--- config.mk ---
export PLATFORM = ihp-sg13g2
export DESIGN_NAME = processing_unit
export DESIGN_NICKNAME = d
export VERILOG_FILES = /design/src/rtl/risc_spm_pkg.sv /design/src/rtl/alu_risc.sv /design/src/rtl/processing_unit.sv
export SDC_FILE = /design/constraint.sdc
export NUM_CORES = 1
export LEC_CHECK = 0
export BUFFER_PORTS_ARGS = -buffer_cell sg13g2_buf_2
export CORE_ASPECT_RATIO = 0.5
export CORE_MARGIN = 25
export CORE_UTILIZATION = 45
export CTS_CLUSTER_DIAMETER = 100
export CTS_CLUSTER_SIZE = 8
export DETAILED_ROUTE_END_ITERATION = 8
export PLACE_DENSITY = 0.67
export SLEW_MARGIN = 20
export SYNTH_ARGS = -nofsm -noshare
export SYNTH_HDL_FRONTEND = slang
export SYNTH_SLANG_ARGS = --single-unit
--- constraint.sdc ---
create_clock -name clk -period 2 [get_ports clk]
set_input_delay 0.3 -clock clk [delete_from_list [all_inputs] [get_ports clk]]
set_output_delay 0.3 -clock clk [all_outputs]
set_load 0.02 [all_outputs]
--- src/rtl/risc_spm_pkg.sv ---
// Shared constants for the RISC-SPM datapath and control unit:
// opcodes, bus select codes and the default word width.
package risc_spm_pkg;

    localparam int unsigned DATAWIDTH_DEFAULT = 8;

    typedef enum logic [3:0] {
        OpNop = 4'd0,
        OpAdd = 4'd1,
        OpSub = 4'd2,
        OpAnd = 4'd3,
        OpNot = 4'd4,
        OpRd  = 4'd5,
        OpWr  = 4'd6,
        OpBr  = 4'd7,
        OpBrz = 4'd8
    } opcode_t;

    typedef enum logic [2:0] {
        Bus1R0 = 3'd0,
        Bus1R1 = 3'd1,
        Bus1R2 = 3'd2,
        Bus1R3 = 3'd3,
        Bus1Pc = 3'd4
    } bus1_sel_t;

    typedef enum logic [1:0] {
        Bus2Alu  = 2'd0,
        Bus2Bus1 = 2'd1,
        Bus2Mem  = 2'd2,
        Bus2Zero = 2'd3
    } bus2_sel_t;

endpackage

--- src/rtl/alu_risc.sv ---
// Combinational ALU for the RISC-SPM datapath; a comes from bus1, b from Y.
module alu_risc
    import risc_spm_pkg::*;
#(
    parameter int unsigned DATAWIDTH = DATAWIDTH_DEFAULT
) (
    input  logic [DATAWIDTH-1:0] a,
    input  logic [DATAWIDTH-1:0] b,
    input  logic [3:0]           opcode,
    output logic [DATAWIDTH-1:0] alu_out,
    output logic                 alu_zero
);

    always_comb begin
        alu_out = '0;
        case (opcode_t'(opcode))
            OpAdd:   alu_out = a + b;
            OpSub:   alu_out = a - b;
            OpAnd:   alu_out = a & b;
            OpNot:   alu_out = ~a;
            default: alu_out = '0;
        endcase
    end

    assign alu_zero = (alu_out == '0);

endmodule

--- src/rtl/processing_unit.sv ---
// RISC-SPM datapath: general registers, PC, IR, ADDR, Y, Z flag and the
// two bus multiplexers around the ALU.
module processing_unit
    import risc_spm_pkg::*;
#(
    parameter int unsigned DATAWIDTH = DATAWIDTH_DEFAULT
) (
    input  logic                 clk,
    input  logic                 clr,
    input  logic                 ld_r0,
    input  logic                 ld_r1,
    input  logic                 ld_r2,
    input  logic                 ld_r3,
    input  logic                 ld_pc,
    input  logic                 inc_pc,
    input  logic                 ld_ir,
    input  logic                 ld_address_reg,
    input  logic                 ld_reg_y,
    input  logic                 ld_reg_z,
    input  logic [2:0]           sel_bus1_mux,
    input  logic [1:0]           sel_bus2_mux,
    input  logic [DATAWIDTH-1:0] mem_word,
    output logic [DATAWIDTH-1:0] instruction,
    output logic                 zero,
    output logic [DATAWIDTH-1:0] address,
    output logic [DATAWIDTH-1:0] bus1
);

    logic [DATAWIDTH-1:0] r0_q, r1_q, r2_q, r3_q;
    logic [DATAWIDTH-1:0] pc_q, ir_q, addr_q, y_q;
    logic                 z_q;
    logic [DATAWIDTH-1:0] bus2;
    logic [DATAWIDTH-1:0] alu_out;
    logic                 alu_zero;

    alu_risc #(
        .DATAWIDTH (DATAWIDTH)
    ) u_alu (
        .a        (bus1),
        .b        (y_q),
        .opcode   (ir_q[7:4]),
        .alu_out  (alu_out),
        .alu_zero (alu_zero)
    );

    always_comb begin
        bus1 = '0;
        case (bus1_sel_t'(sel_bus1_mux))
            Bus1R0:  bus1 = r0_q;
            Bus1R1:  bus1 = r1_q;
            Bus1R2:  bus1 = r2_q;
            Bus1R3:  bus1 = r3_q;
            Bus1Pc:  bus1 = pc_q;
            default: bus1 = '0;
        endcase
    end

    always_comb begin
        bus2 = '0;
        case (bus2_sel_t'(sel_bus2_mux))
            Bus2Alu:  bus2 = alu_out;
            Bus2Bus1: bus2 = bus1;
            Bus2Mem:  bus2 = mem_word;
            default:  bus2 = '0;
        endcase
    end

    // Every load samples the pre-edge bus2, so a register may feed its own update.
    always_ff @(posedge clk) begin
        if (clr) begin
            r0_q   <= '0;
            r1_q   <= '0;
            r2_q   <= '0;
            r3_q   <= '0;
            pc_q   <= '0;
            ir_q   <= '0;
            addr_q <= '0;
            y_q    <= '0;
            z_q    <= 1'b0;
        end else begin
            if (ld_r0)          r0_q   <= bus2;
            if (ld_r1)          r1_q   <= bus2;
            if (ld_r2)          r2_q   <= bus2;
            if (ld_r3)          r3_q   <= bus2;
            if (ld_pc)          pc_q   <= bus2;
            else if (inc_pc)    pc_q   <= pc_q + DATAWIDTH'(1);
            if (ld_ir)          ir_q   <= bus2;
            if (ld_address_reg) addr_q <= bus2;
            if (ld_reg_y)       y_q    <= bus2;
            if (ld_reg_z)       z_q    <= alu_zero;
        end
    end

    assign instruction = ir_q;
    assign zero        = z_q;
    assign address     = addr_q;

endmodule

==> impl_summary.log, run 1 <==
[metrics] detailed-routing iteration count for the pre-antenna-repair pass: 4
[metrics] # rows: 24
[metrics] family with the most delay on the worst path: compound AO/OA/AOI/OAI gates
[metrics] average detailed-routed wire length per instance: 24.7 um
[metrics] remaining global-route overflow: 0
[metrics] number of failing hold endpoints at the final stage: 0
[metrics] share of the clock period used by the worst path: 99.8%
[metrics] hold bufs inserted after CTS: 0
[metrics] final worst slack: 0.00455 ns
[metrics] Startpoint Class: register
[metrics] P per Cell Area: 432 mW/mm^2
[metrics] number of tap cells added at floorplan: 0
[metrics] endpoint class of the critical path: register
[metrics] DR vias: 4,129
[metrics] largest family of logic cells by synthesized area: compound AO/OA/AOI/OAI gates
[metrics] count of boundary I/O pins: 50
[metrics] XOR/XNOR Fraction of Synth Area: 4.72%
[metrics] layout cell share with drive strength beyond 1: a little under a fifth
[metrics] final slew viol count: 0
[metrics] RSZ-0062 raised after global routing: yes
[metrics] worst hold path type: primary input to register
[metrics] antenna violations before repair: 0
[metrics] area fraction in compound gates after synthesis: 21.5%
[metrics] insertion delay of the later-clocked pin in the worst-skew pair: 0.30 ns
[metrics] register bit count reported by yosys: 65
[metrics] arrival time worst endpoint: 2.17 ns
[metrics] Clock Sink Count: 65
[metrics] number of I/O port buffers: 49
[metrics] Worst Path Required: 2.17 ns
[metrics] biggest fanout along the worst timing path: 8
[metrics] standard cell core area: 0.0171 mm^2
[metrics] pre-CTS WS: -0.260 ns
[metrics] multiplexer share of the synthesized area: under 10%
[metrics] Max Clock Freq: 0.501 GHz
[metrics] Crit Path Category: register to register
[metrics] Total Power: about 4.3 mW
[metrics] leading cell type in the layout, fill and taps excluded: sg13g2_buf_1
[metrics] layout-stage area growth over the synthesis result: 25.5%
[metrics] CP cell instances: nor2b_2 > a21o_1 > xnor2_1 > a221oi_1 > nor3_2 > a221oi_1 > buf_2 > xnor2_1 > o21ai_1 > a221oi_1 > buf_4 > a21oi_2
[metrics] violations in the final reports: fanout limit
[metrics] clk buf depth: 2
[metrics] clock-pin slew on the worst setup and hold paths: 0.03 ns
[metrics] H-Tree Level Count: 4
[metrics] Maximum Capacitance Violations: 0
[metrics] CTS tree: done
[metrics] commonest non-fill, non-tap cells in the layout: 93 x sg13g2_buf_1, 65 x sg13g2_tiehi, 64 x sg13g2_dfrbpq_1
[metrics] worst clock skew: 0.0208 ns
[metrics] # DRC: 0
[metrics] Mean Syn Cell Area: 15.7 um^2
[metrics] Mapped Cells: a little over 500
[metrics] number of warnings printed during yosys synthesis: 1
[metrics] maximum number of pins on one net before global-route repair: 17
[metrics] total leakage power: 503 nW
[metrics] clock tree root buffer cell: sg13g2_buf_8
[metrics] Nets: 730
[metrics] die area: 0.0344 mm^2
[metrics] Num CTS Buffers: 17
[metrics] result of the run: finished with violations
[metrics] slack of the worst reg-to-reg path: 0.005 ns
[metrics] number of unique standard cell types used by synthesis: 38
[metrics] global-route wire length before repair: between 20,000 and 30,000 um
[metrics] Crit path buffers/inverters: 2
[metrics] fill count: between 900 and 1,000
[metrics] number of failing setup endpoints in the final timing report: 0
[metrics] Via density: 5.75
[metrics] simple logic cell fraction of the synthesized area: 18.4%
[metrics] drt total wl: 17,700 um
[metrics] transition at the pin with the smallest max-transition slack: 0.374 ns
[metrics] slowest cell on the critical path: sg13g2_a221oi_1
[metrics] count of antenna diodes in the layout: 0
[metrics] estimated wirelength of the detail-placed design: 13,800 um
[metrics] Die Ht: about 140 um
[metrics] Starting Density: 46.9%
[metrics] final critical delay including setup and external delays: approximately 2.0 ns
[metrics] via count of the first global-routing pass: 4,275
[metrics] Iteration-0 DRC Markers: 247
[metrics] Max-slew headroom: 85.1%
[metrics] total global routing track utilization: under 10%
[metrics] sequential cell area fraction in the yosys report: 39.8%
[metrics] die width: 239 um
[metrics] pins over their fanout limit: 1
[metrics] cell with the most instances on the worst path: sg13g2_a221oi_1
[metrics] multi-input combinational cell area: 0.00400 mm^2
[metrics] delay of the slowest critical-path stage: 0.23 ns
[metrics] Final Wtd Congestion: 0.481
[metrics] Final ANT Viol Nets: 0
[metrics] Synth Cell Area: roughly 0.0080 mm^2
[metrics] maximum ir drop on the vdd rail: 0.00325 V
[metrics] Reg area: 0.00319 mm^2
[path summary, 6_finish.rpt]
check	from	to	cells after the start
setup / recovery	instruction[5]	r1_q[5]	12
setup reg to reg	instruction[5]	r1_q[5]	12
hold reg to reg	zero	zero	2
hold / removal	ld_pc	pc_q[7]	2
[what timing repair did]
action	4_1_cts	5_1_grt
setup buffers	5	6
resized for setup	4	8
endpoints found under the hold margin	0	0
pin swaps	5	16
setup endpoints to repair	6	41
[power by group]
part / internal [mW] / switching (mW)
registers: 1.87 / 0.0402
clock network: 1.22 / 0.516
logic: 0.302 / 0.393
total: 3.39 / 0.950
[flip-flops by register name, indices dropped and copies added, names as in the netlist]
| register | count |
|---|---|
| r2_q | 8 |
| zero | 1 |
| pc_q | 8 |
| y_q | 8 |
| r3_q | 8 |
| r0_q | 8 |
| r1_q | 8 |
| instruction | 8 |
| address | 8 |
[cells by family after synthesis]
group / Yosys count
buf+inv: 69
flops: 65
compound gates: 169
simple gates: 160
other cells: 1
xor+xnor: 26
mux: 21
[synth_stat cells]
library cell	n	share of area [%]
sg13g2_nor3_2	1	0.20
sg13g2_nor4_2	1	0.27
sg13g2_nand3_1	18	2.0
sg13g2_tiehi	1	0.091
sg13g2_mux2_1	20	4.5
sg13g2_or2_1	4	0.45
sg13g2_buf_8	8	2.4
sg13g2_nor2b_2	3	0.48
sg13g2_buf_4	5	0.91
sg13g2_inv_2	3	0.27
sg13g2_nand2_1	20	1.8
sg13g2_a21oi_1	66	7.5
sg13g2_nand3b_1	1	0.16
sg13g2_nor2_2	5	0.68
sg13g2_dfrbpq_1	65	40
sg13g2_nor3_1	5	0.57
sg13g2_nand2_2	5	0.68
sg13g2_buf_1	30	2.7
sg13g2_inv_1	13	0.88
sg13g2_buf_16	5	2.8
sg13g2_nor2_1	42	3.8
sg13g2_xor2_1	11	2.0
sg13g2_nor2b_1	9	1.0
sg13g2_a22oi_1	14	1.9
sg13g2_a21o_1	5	0.79
sg13g2_buf_2	5	0.57
sg13g2_and3_1	5	0.79
sg13g2_or4_1	3	0.54
sg13g2_and2_1	20	2.3
sg13g2_or3_1	5	0.79
sg13g2_mux4_1	1	0.48
sg13g2_a21oi_2	17	3.1
sg13g2_and4_1	1	0.18
sg13g2_xnor2_1	15	2.7
sg13g2_nand4_1	10	1.4
sg13g2_o21ai_1	58	6.6
sg13g2_a221oi_1	9	1.6
sg13g2_nor4_1	2	0.27
[stage by stage]
step	instance area (um^2)	util (%)	std cells	hold WS, ns	setup TNS (ns)
2_1_floorplan	8490	-	575	0.301	-0.491
3_3_place_gp	9100	53.3	678	0.286	-5.96
3_5_place_dp	9100	53.3	678	0.290	-8.17
4_1_cts	9980	58.5	715	0.166	-0.0134
5_1_grt	10000	58.9	718	0.140	-2.48
6_report	10000	58.9	718	0.172	0
[worst register-to-register path: stages (launching register included)]
cell	delay (ns)
sg13g2_dfrbpq_2	0.19
sg13g2_nor2b_2	0.15
sg13g2_a21o_1	0.15
sg13g2_xnor2_1	0.10
sg13g2_a221oi_1	0.22
sg13g2_nor3_2	0.09
sg13g2_a221oi_1	0.23
sg13g2_buf_2	0.15
sg13g2_xnor2_1	0.10
sg13g2_o21ai_1	0.08
sg13g2_a221oi_1	0.16
sg13g2_buf_4	0.18
sg13g2_a21oi_2	0.08
[cell type report]
cell class / instances / share of cell area (%)
sequential: 65 / 31.7
inverter: 16 / 0.921
multi-input combinational: 376 / 39.8
clock buffer: 17 / 7.46
clock inverter: 15 / 0.813
tie: 65 / 4.70
timing repair buffer: 164 / 14.6
[routing by layer]
metal	vias to the layer above	wire length (um)	GRT usage, %
Metal4	2	611	0.199
Metal5	-	7	0
Metal3	98	8390	11.9
Metal1	2175	-	-
Metal2	1854	8710	15.7
No activity file was read; power rests on OpenSTA's default activity.
==> run 2: changes to the inputs <==
==> constraint.sdc (replaced) <==
create_clock -name clk -period 1.65 [get_ports clk]
set_input_delay 0.2475 -clock clk [delete_from_list [all_inputs] [get_ports clk]]
set_output_delay 0.2475 -clock clk [all_outputs]
set_load 0.02 [all_outputs]
==> run 2 against run 1 <==
Compared with the run above: the run ends with fanout limit, setup timing unresolved; worst hold slack got worse by 0.030 ns; sequential power grew 21%; first-iteration DRC count is 18% higher; count of clock-buffer cells in the layout did not move; via count grew 4.2%; design area increased by 5.4%; critical path type is now primary input to register; largest power group unchanged; highest routed layer is now Metal4.
==> impl_summary.log, run 2 (synthesis gave the netlist of run 1 again) <==
[metrics] DR vias: 4,302
[metrics] clk buf depth: 2
[metrics] number of tap cells added at floorplan: 0
[metrics] start point of the worst hold path: ld_address_reg
[metrics] pins over their fanout limit: 1
[metrics] final critical delay including setup and external delays: 1.95 ns
[metrics] maximum ir drop on the vdd rail: between 0.005 and 0.006 V
[metrics] Worst Path Required: 1.81 ns
[metrics] Num CTS Buffers: 17
[metrics] # DRC: 0
[metrics] commonest non-fill, non-tap cells in the layout: 139 x sg13g2_buf_1, 65 x sg13g2_tiehi, 63 x sg13g2_dfrbpq_1
[metrics] hold slack: between 0.1 and 0.15 ns
[metrics] CP startpoint: sel_bus1_mux[2]
[metrics] detailed-routing iteration count for the pre-antenna-repair pass: 4
[metrics] final slew viol count: 0
[metrics] via count of the first global-routing pass: 4,457
[metrics] clock-pin slew on the worst setup and hold paths: 0.03 ns
[metrics] total leakage power: 478 nW
[metrics] pre-CTS WS: -0.525 ns
[metrics] Total Power: 5.32 mW
[metrics] clock tree root buffer cell: sg13g2_buf_8
[metrics] count of boundary I/O pins: 50
[metrics] # rows: 24
[metrics] Metal4 WL post-DR: 308 um
[metrics] CP cell instances: buf_2 > nor2b_1 > buf_1 > a22oi_1 > buf_1 > a221oi_1 > o21ai_1 > a21o_1 > a221oi_1 > buf_2 > buf_8 > xnor2_1 > o21ai_1 > a221oi_1 > buf_4 > a21oi_1
[metrics] die area: ~0.034 mm^2
[metrics] Via density: 5.59
[metrics] violations in the final reports: fanout limit, setup timing
[metrics] standard cell core area: 0.0171 mm^2
[metrics] Maximum Capacitance Violations: 0
[metrics] layout cell share with drive strength beyond 1: between 20% and 30%
[metrics] Crit Path Category: primary input to register
[metrics] arrival time worst endpoint: between 2 and 2.5 ns
[metrics] Clock Sink Count: 65
[metrics] Iteration-0 DRC Markers: approximately 300
[metrics] fill count: between 800 and 900
[metrics] insertion delay of the later-clocked pin in the worst-skew pair: ~0.29 ns
[metrics] drt total wl: 17,800 um
[metrics] H-Tree Level Count: 4
[metrics] estimated wirelength of the detail-placed design: 14,100 um
[metrics] Starting Density: 46.9%
[metrics] switching share of total power: between 20 and 25%
[metrics] share of power burned in the clock network: 39.0%
[metrics] slowest cell on the critical path: sg13g2_a22oi_1
[metrics] transition at the pin with the smallest max-transition slack: 0.253 ns
[metrics] WL Metal2: approximately 9200 um
[metrics] P per Cell Area: 503 mW/mm^2
[metrics] RSZ-0062 raised after global routing: yes
[metrics] total cell area at the placement stage: 0.00951 mm^2
[metrics] Nets: around 800
[metrics] worst clock skew: 0.00530 ns
[metrics] top sig layer: Metal4
[metrics] number of failing setup endpoints in the final timing report: between 50 and 60
[metrics] Max-slew headroom: 89.9%
[metrics] Die Ht: 144 um
[metrics] share of the clock period used by the worst path: 118%
[metrics] number of I/O port buffers: 49
[metrics] leading cell type in the layout, fill and taps excluded: sg13g2_buf_1
[metrics] layout-stage area growth over the synthesis result: 32.3%
[metrics] maximum number of pins on one net before global-route repair: 17
[metrics] cell with the most instances on the worst path: sg13g2_a221oi_1
[metrics] proportion of power drawn by combinational gates: 17.6%
[metrics] endpoint class of the critical path: register
[metrics] Final Wtd Congestion: 0.482
[metrics] CTS tree: done
[metrics] count of antenna diodes in the layout: 0
[metrics] share of power burned in registers: 43.4%
[metrics] Final ANT Viol Nets: 0
[metrics] biggest fanout along the worst timing path: 8
[metrics] delay of the slowest critical-path stage: ~0.17 ns
[metrics] cell-internal power: roughly 4.2 mW
[metrics] remaining global-route overflow: 0
[metrics] Critical R2R Launch: instruction[5]
[metrics] Layout Cell Area excl Fill: 0.0106 mm^2
[metrics] total global routing track utilization: under 10%
[metrics] number of failing hold endpoints at the final stage: 0
[metrics] result of the run: finished with violations
[metrics] Startpoint Class: primary input
[metrics] die width: roughly 240 um
[metrics] global-route wire length before repair: 28,400 um
[metrics] final worst slack: -0.301 ns
[metrics] Max Clock Freq: 0.513 GHz
[metrics] antenna violations before repair: 0
[metrics] DR WL Metal3: about 8300 um
[metrics] reported net switching power: about 1.2 mW
[metrics] average detailed-routed wire length per instance: 23.2 um
[metrics] worst hold path type: primary input to register
[run 2: metal layers]
metal / GRT usage, % / vias to the layer above
Metal1: - / 2284
Metal2: 16.5 / 1936
Metal3: 11.7 / 82
Metal4: 0 / 0
Metal5: 0 / -
[run 2: through the flow]
stage	TNS (ns)	util [%]	cells
global route	-18.83	62.0	770
finish	-10.60	62.0	770
detailed placement	-25.72	55.7	730
floorplan	-8.46	-	575
global placement	-23.03	55.7	730
CTS	-9.60	61.3	769
[run 2: worst paths after layout]
path | end | cells past startpoint | slack (ns)
max | r1_q[5] | 16 | -0.30
min | address[4] | 2 | 0.14
max reg2reg | r2_q[7] | 15 | -0.29
min reg2reg | zero | 2 | 0.30
[run 2: what timing repair did]
| item | in CTS | in global routing |
|---|---|---|
| gates resized for setup | 13 | 25 |
| setup buffers | 12 | 4 |
| hold endpoints to repair | 0 | 0 |
| hold buffers | 0 | 0 |
| pin swaps | 21 | 18 |
| endpoints found under the setup margin | 53 | 67 |
[run 2: final cells by class]
class	instances	area (um^2)	share of cell area [%]
multi-input cells	376	4090	38.7
flip-flops and latches	65	3190	30.1
repair buffers	216	1910	18.0
clock buffers	17	749	7.08
tie cells	65	472	4.46
inverters	16	94.3	0.891
clock inverters	15	81.6	0.771
[run 2: power by group through the flow]
stage                     Sequential (mW)  Clock [mW]  Combinational [mW]
final                                2.31        2.08               0.938
after global routing                 2.32        2.18                1.04
after CTS                            2.31        2.10               0.909
after detailed placement             2.33           0               0.866
after global placement               2.32           0               0.851
after floorplan                      2.33           0               0.574
[run 2: critical path: cells and delay by family]
kind            cells  cell delay, ns
xor+xnor            1            0.08
compound gates      8            0.92
buf+inv             6            0.70
simple gates        1            0.16
==> run 3: changes to the inputs <==
--- a/config.mk
+++ b/config.mk
@@ -6,14 +6,17 @@
 export NUM_CORES = 1
 export LEC_CHECK = 0
 export BUFFER_PORTS_ARGS = -buffer_cell sg13g2_buf_2
+export CELL_PAD_IN_SITES_DETAIL_PLACEMENT = 0
+export CELL_PAD_IN_SITES_GLOBAL_PLACEMENT = 1
 export CORE_ASPECT_RATIO = 0.5
 export CORE_MARGIN = 25
-export CORE_UTILIZATION = 45
+export CORE_UTILIZATION = 43
 export CTS_CLUSTER_DIAMETER = 100
 export CTS_CLUSTER_SIZE = 8
 export DETAILED_ROUTE_END_ITERATION = 8
-export PLACE_DENSITY = 0.67
+export PLACE_DENSITY_LB_ADDON = 0.1
 export SLEW_MARGIN = 20
 export SYNTH_ARGS = -nofsm -noshare
 export SYNTH_HDL_FRONTEND = slang
 export SYNTH_SLANG_ARGS = --single-unit
+export TNS_END_PERCENT = 20
==> run 3 against run 2 <==
Compared with the run above: the flow still finishes with violations (fanout limit, setup timing); global-route usage fell by 0.30 points; clock power barely moved; combinational power fell by 2%; sequential share of layout area rose by 0.14 points; count of clock-buffer cells in the layout did not move; critical endpoint is now instruction[5]; highest routed layer unchanged.
==> impl_summary.log, run 3 (synthesis gave the netlist of run 1 again) <==
[metrics] CP cell instances: nor2b_2 > a21o_1 > xnor2_1 > a221oi_1 > buf_2 > nor3_2 > a221oi_1 > buf_2 > buf_2 > xnor2_1 > o21ai_1 > a221oi_1 > buf_4 > a21oi_2
[metrics] clk buf depth: 2
[metrics] number of failing hold endpoints at the final stage: 0
[metrics] Final ANT Viol Nets: 0
[metrics] Iteration-0 DRC Markers: about 190
[metrics] layout-stage area growth over the synthesis result: 31.7%
[metrics] count of antenna diodes in the layout: 0
[metrics] endpoint class of the critical path: register
[metrics] Stages on worst setup path: 14
[metrics] slowest cell on the critical path: sg13g2_dfrbpq_2
[metrics] proportion of power drawn by combinational gates: 17.3%
[metrics] remaining global-route overflow: 0
[metrics] Crit path buffers/inverters: 4
[metrics] DR vias: approximately 4,300
[metrics] Critical R2R Launch: instruction[5]
[metrics] final critical delay including setup and external delays: 2.03 ns
[metrics] share of power burned in the clock network: 39.4%
[metrics] count of boundary I/O pins: 50
[metrics] global-route wire length before repair: 27,700 um
[metrics] Final Wtd Congestion: 0.492
[metrics] via count of the first global-routing pass: ~4,500
[metrics] hold worst-path end: instruction[3]
[metrics] slack of the worst reg-to-reg path: -0.38 ns
[metrics] # rows: 25
[metrics] drt total wl: 17,500 um
[metrics] Layout Cell Area excl Fill: 0.0105 mm^2
[metrics] biggest fanout along the worst timing path: 8
[metrics] fill count: 1,024
[metrics] pins over their fanout limit: 1
[metrics] layout cell share with drive strength beyond 1: approximately 18%
[metrics] clock tree root buffer cell: sg13g2_buf_8
[metrics] Reg2Reg Depth: 14
[metrics] final worst slack: -0.384 ns
[metrics] estimated wirelength of the detail-placed design: between 10,000 and 15,000 um
[metrics] Worst Path Required: 1.81 ns
[metrics] terminus of the critical flop-to-flop path: instruction[5]
[metrics] transition at the pin with the smallest max-transition slack: about 0.28 ns
[metrics] worst hold path type: primary input to register
[metrics] share of power burned in registers: 43.3%
[metrics] family with the most delay on the worst path: compound AO/OA/AOI/OAI gates
[metrics] detailed-routing iteration count for the pre-antenna-repair pass: 4
[metrics] H-Tree Level Count: 4
[metrics] leading cell type in the layout, fill and taps excluded: sg13g2_buf_1
[metrics] average detailed-routed wire length per instance: 22.4 um
[metrics] result of the run: finished with violations
[metrics] Max Clock Freq: 0.492 GHz
[metrics] number of tap cells added at floorplan: 0
[metrics] switching share of total power: 21.9%
[metrics] Total Power: 5.33 mW
[metrics] clock-pin slew on the worst setup and hold paths: approximately 0.03 ns
[metrics] Max-slew headroom: 88.7%
[metrics] commonest non-fill, non-tap cells in the layout: 150 x sg13g2_buf_1, 65 x sg13g2_tiehi, 65 x sg13g2_buf_2
[metrics] RSZ-0062 raised after global routing: yes
[metrics] Post-Route Utilization: 58.0%
[metrics] maximum number of pins on one net before global-route repair: 17
[metrics] # DRC: 0
[metrics] Crit Path Category: register to register
[metrics] number of I/O port buffers: 49
[metrics] standard cell core area: 0.0182 mm^2
[metrics] Starting Density: 44.0%
[metrics] Maximum Capacitance Violations: 0
[metrics] final slew viol count: 0
[metrics] maximum ir drop on the vdd rail: around 0.0081 V
[metrics] total global routing track utilization: 6.64%
[metrics] Die Ht: 146 um
[metrics] delay of the slowest critical-path stage: 0.19 ns
[metrics] CTS tree: done
[metrics] Clock Sink Count: 65
[metrics] final total negative setup slack: -16.14 ns
[metrics] total leakage power: ~540 nW
[metrics] Num CTS Buffers: 17
[metrics] number of failing setup endpoints in the final timing report: 57
[metrics] Via density: 5.45
[metrics] cell-internal power: 4.16 mW
[metrics] die area: 0.0356 mm^2
[metrics] insertion delay of the later-clocked pin in the worst-skew pair: between 0.2 and 0.3 ns
[metrics] P per Cell Area: approximately 500 mW/mm^2
[metrics] violations in the final reports: fanout limit, setup timing
[metrics] hold slack: ~0.14 ns
[metrics] CP startpoint: instruction[5]
[metrics] arrival time worst endpoint: around 2.2 ns
[metrics] total cell area at the placement stage: roughly 0.0095 mm^2
[metrics] reported net switching power: between 1 and 1.5 mW
[metrics] worst clock skew: 0.0103 ns
[metrics] share of the clock period used by the worst path: 123%
[metrics] Hold Path Depth: 2
[metrics] die width: between 200 and 250 um
[metrics] start point of the worst hold path: ld_ir
[metrics] antenna violations before repair: 0
[metrics] Nets: 795
[metrics] Startpoint Class: register
-- run 3: how the worst max path moves through the flow --
stage | endpoint | slack [ns]
6_report | instruction[5] | -0.38
5_1_grt | r3_q[7] | -0.55
4_1_cts | r3_q[7] | -0.37
3_5_place_dp | instruction[5] | -0.59
3_3_place_gp | address[7] | -0.56
2_1_floorplan | address[7] | -0.36
-- run 3: final cells by class --
cell class / instances / area, um^2 / area share, %
clock buffers: 17 / 749 / 7.11
clock inverters: 15 / 81.6 / 0.774
inverters: 16 / 92.5 / 0.878
multi-input cells: 376 / 4000 / 37.9
flip-flops and latches: 65 / 3190 / 30.3
tie cells: 65 / 472 / 4.47
repair buffers: 229 / 1960 / 18.6
-- run 3: worst reg2reg max path, stage by stage, from the launching register on --
cell             delay (ns)
sg13g2_dfrbpq_2        0.19
sg13g2_nor2b_2         0.13
sg13g2_a21o_1          0.14
sg13g2_xnor2_1         0.13
sg13g2_a221oi_1        0.16
sg13g2_buf_2           0.12
sg13g2_nor3_2          0.05
sg13g2_a221oi_1        0.17
sg13g2_buf_2           0.13
sg13g2_buf_2           0.09
sg13g2_xnor2_1         0.09
sg13g2_o21ai_1         0.09
sg13g2_a221oi_1        0.17
sg13g2_buf_4           0.17
sg13g2_a21oi_2         0.07
-- run 3: stage by stage --
step | instances | setup slack, ns
2_1_floorplan | 575 | -0.364
3_3_place_gp | 736 | -0.565
3_5_place_dp | 736 | -0.590
4_1_cts | 780 | -0.371
5_1_grt | 783 | -0.546
6_report | 783 | -0.384
-- run 3: repair_timing --
action                                  CTS  global route
hold buffers                              0             0
endpoints found under the setup margin   57            66
pin swaps                                18            15
setup buffers                            12             3
gates resized for setup                   2            12
hold endpoints to repair                  0             0
-- run 3: power by group through the flow --
stage	Clock (mW)	Sequential, mW	Combinational, mW
global placement	0	2.32	0.864
CTS	2.14	2.31	0.899
detailed placement	0	2.32	0.874
global route	2.21	2.32	1.02
finish	2.10	2.31	0.922
floorplan	0	2.33	0.572
-- run 3: metal layers --
metal   part of all wire [%]  routed length, um  track usage (%)  vias to the layer above
Metal3                    49               8600             11.9                       83
Metal4                   2.1                371                0                        0
Metal5                     0                  0                0                        -
Metal2                    49               8560             14.9                     1882
Metal1                     -                  -                -                     2306
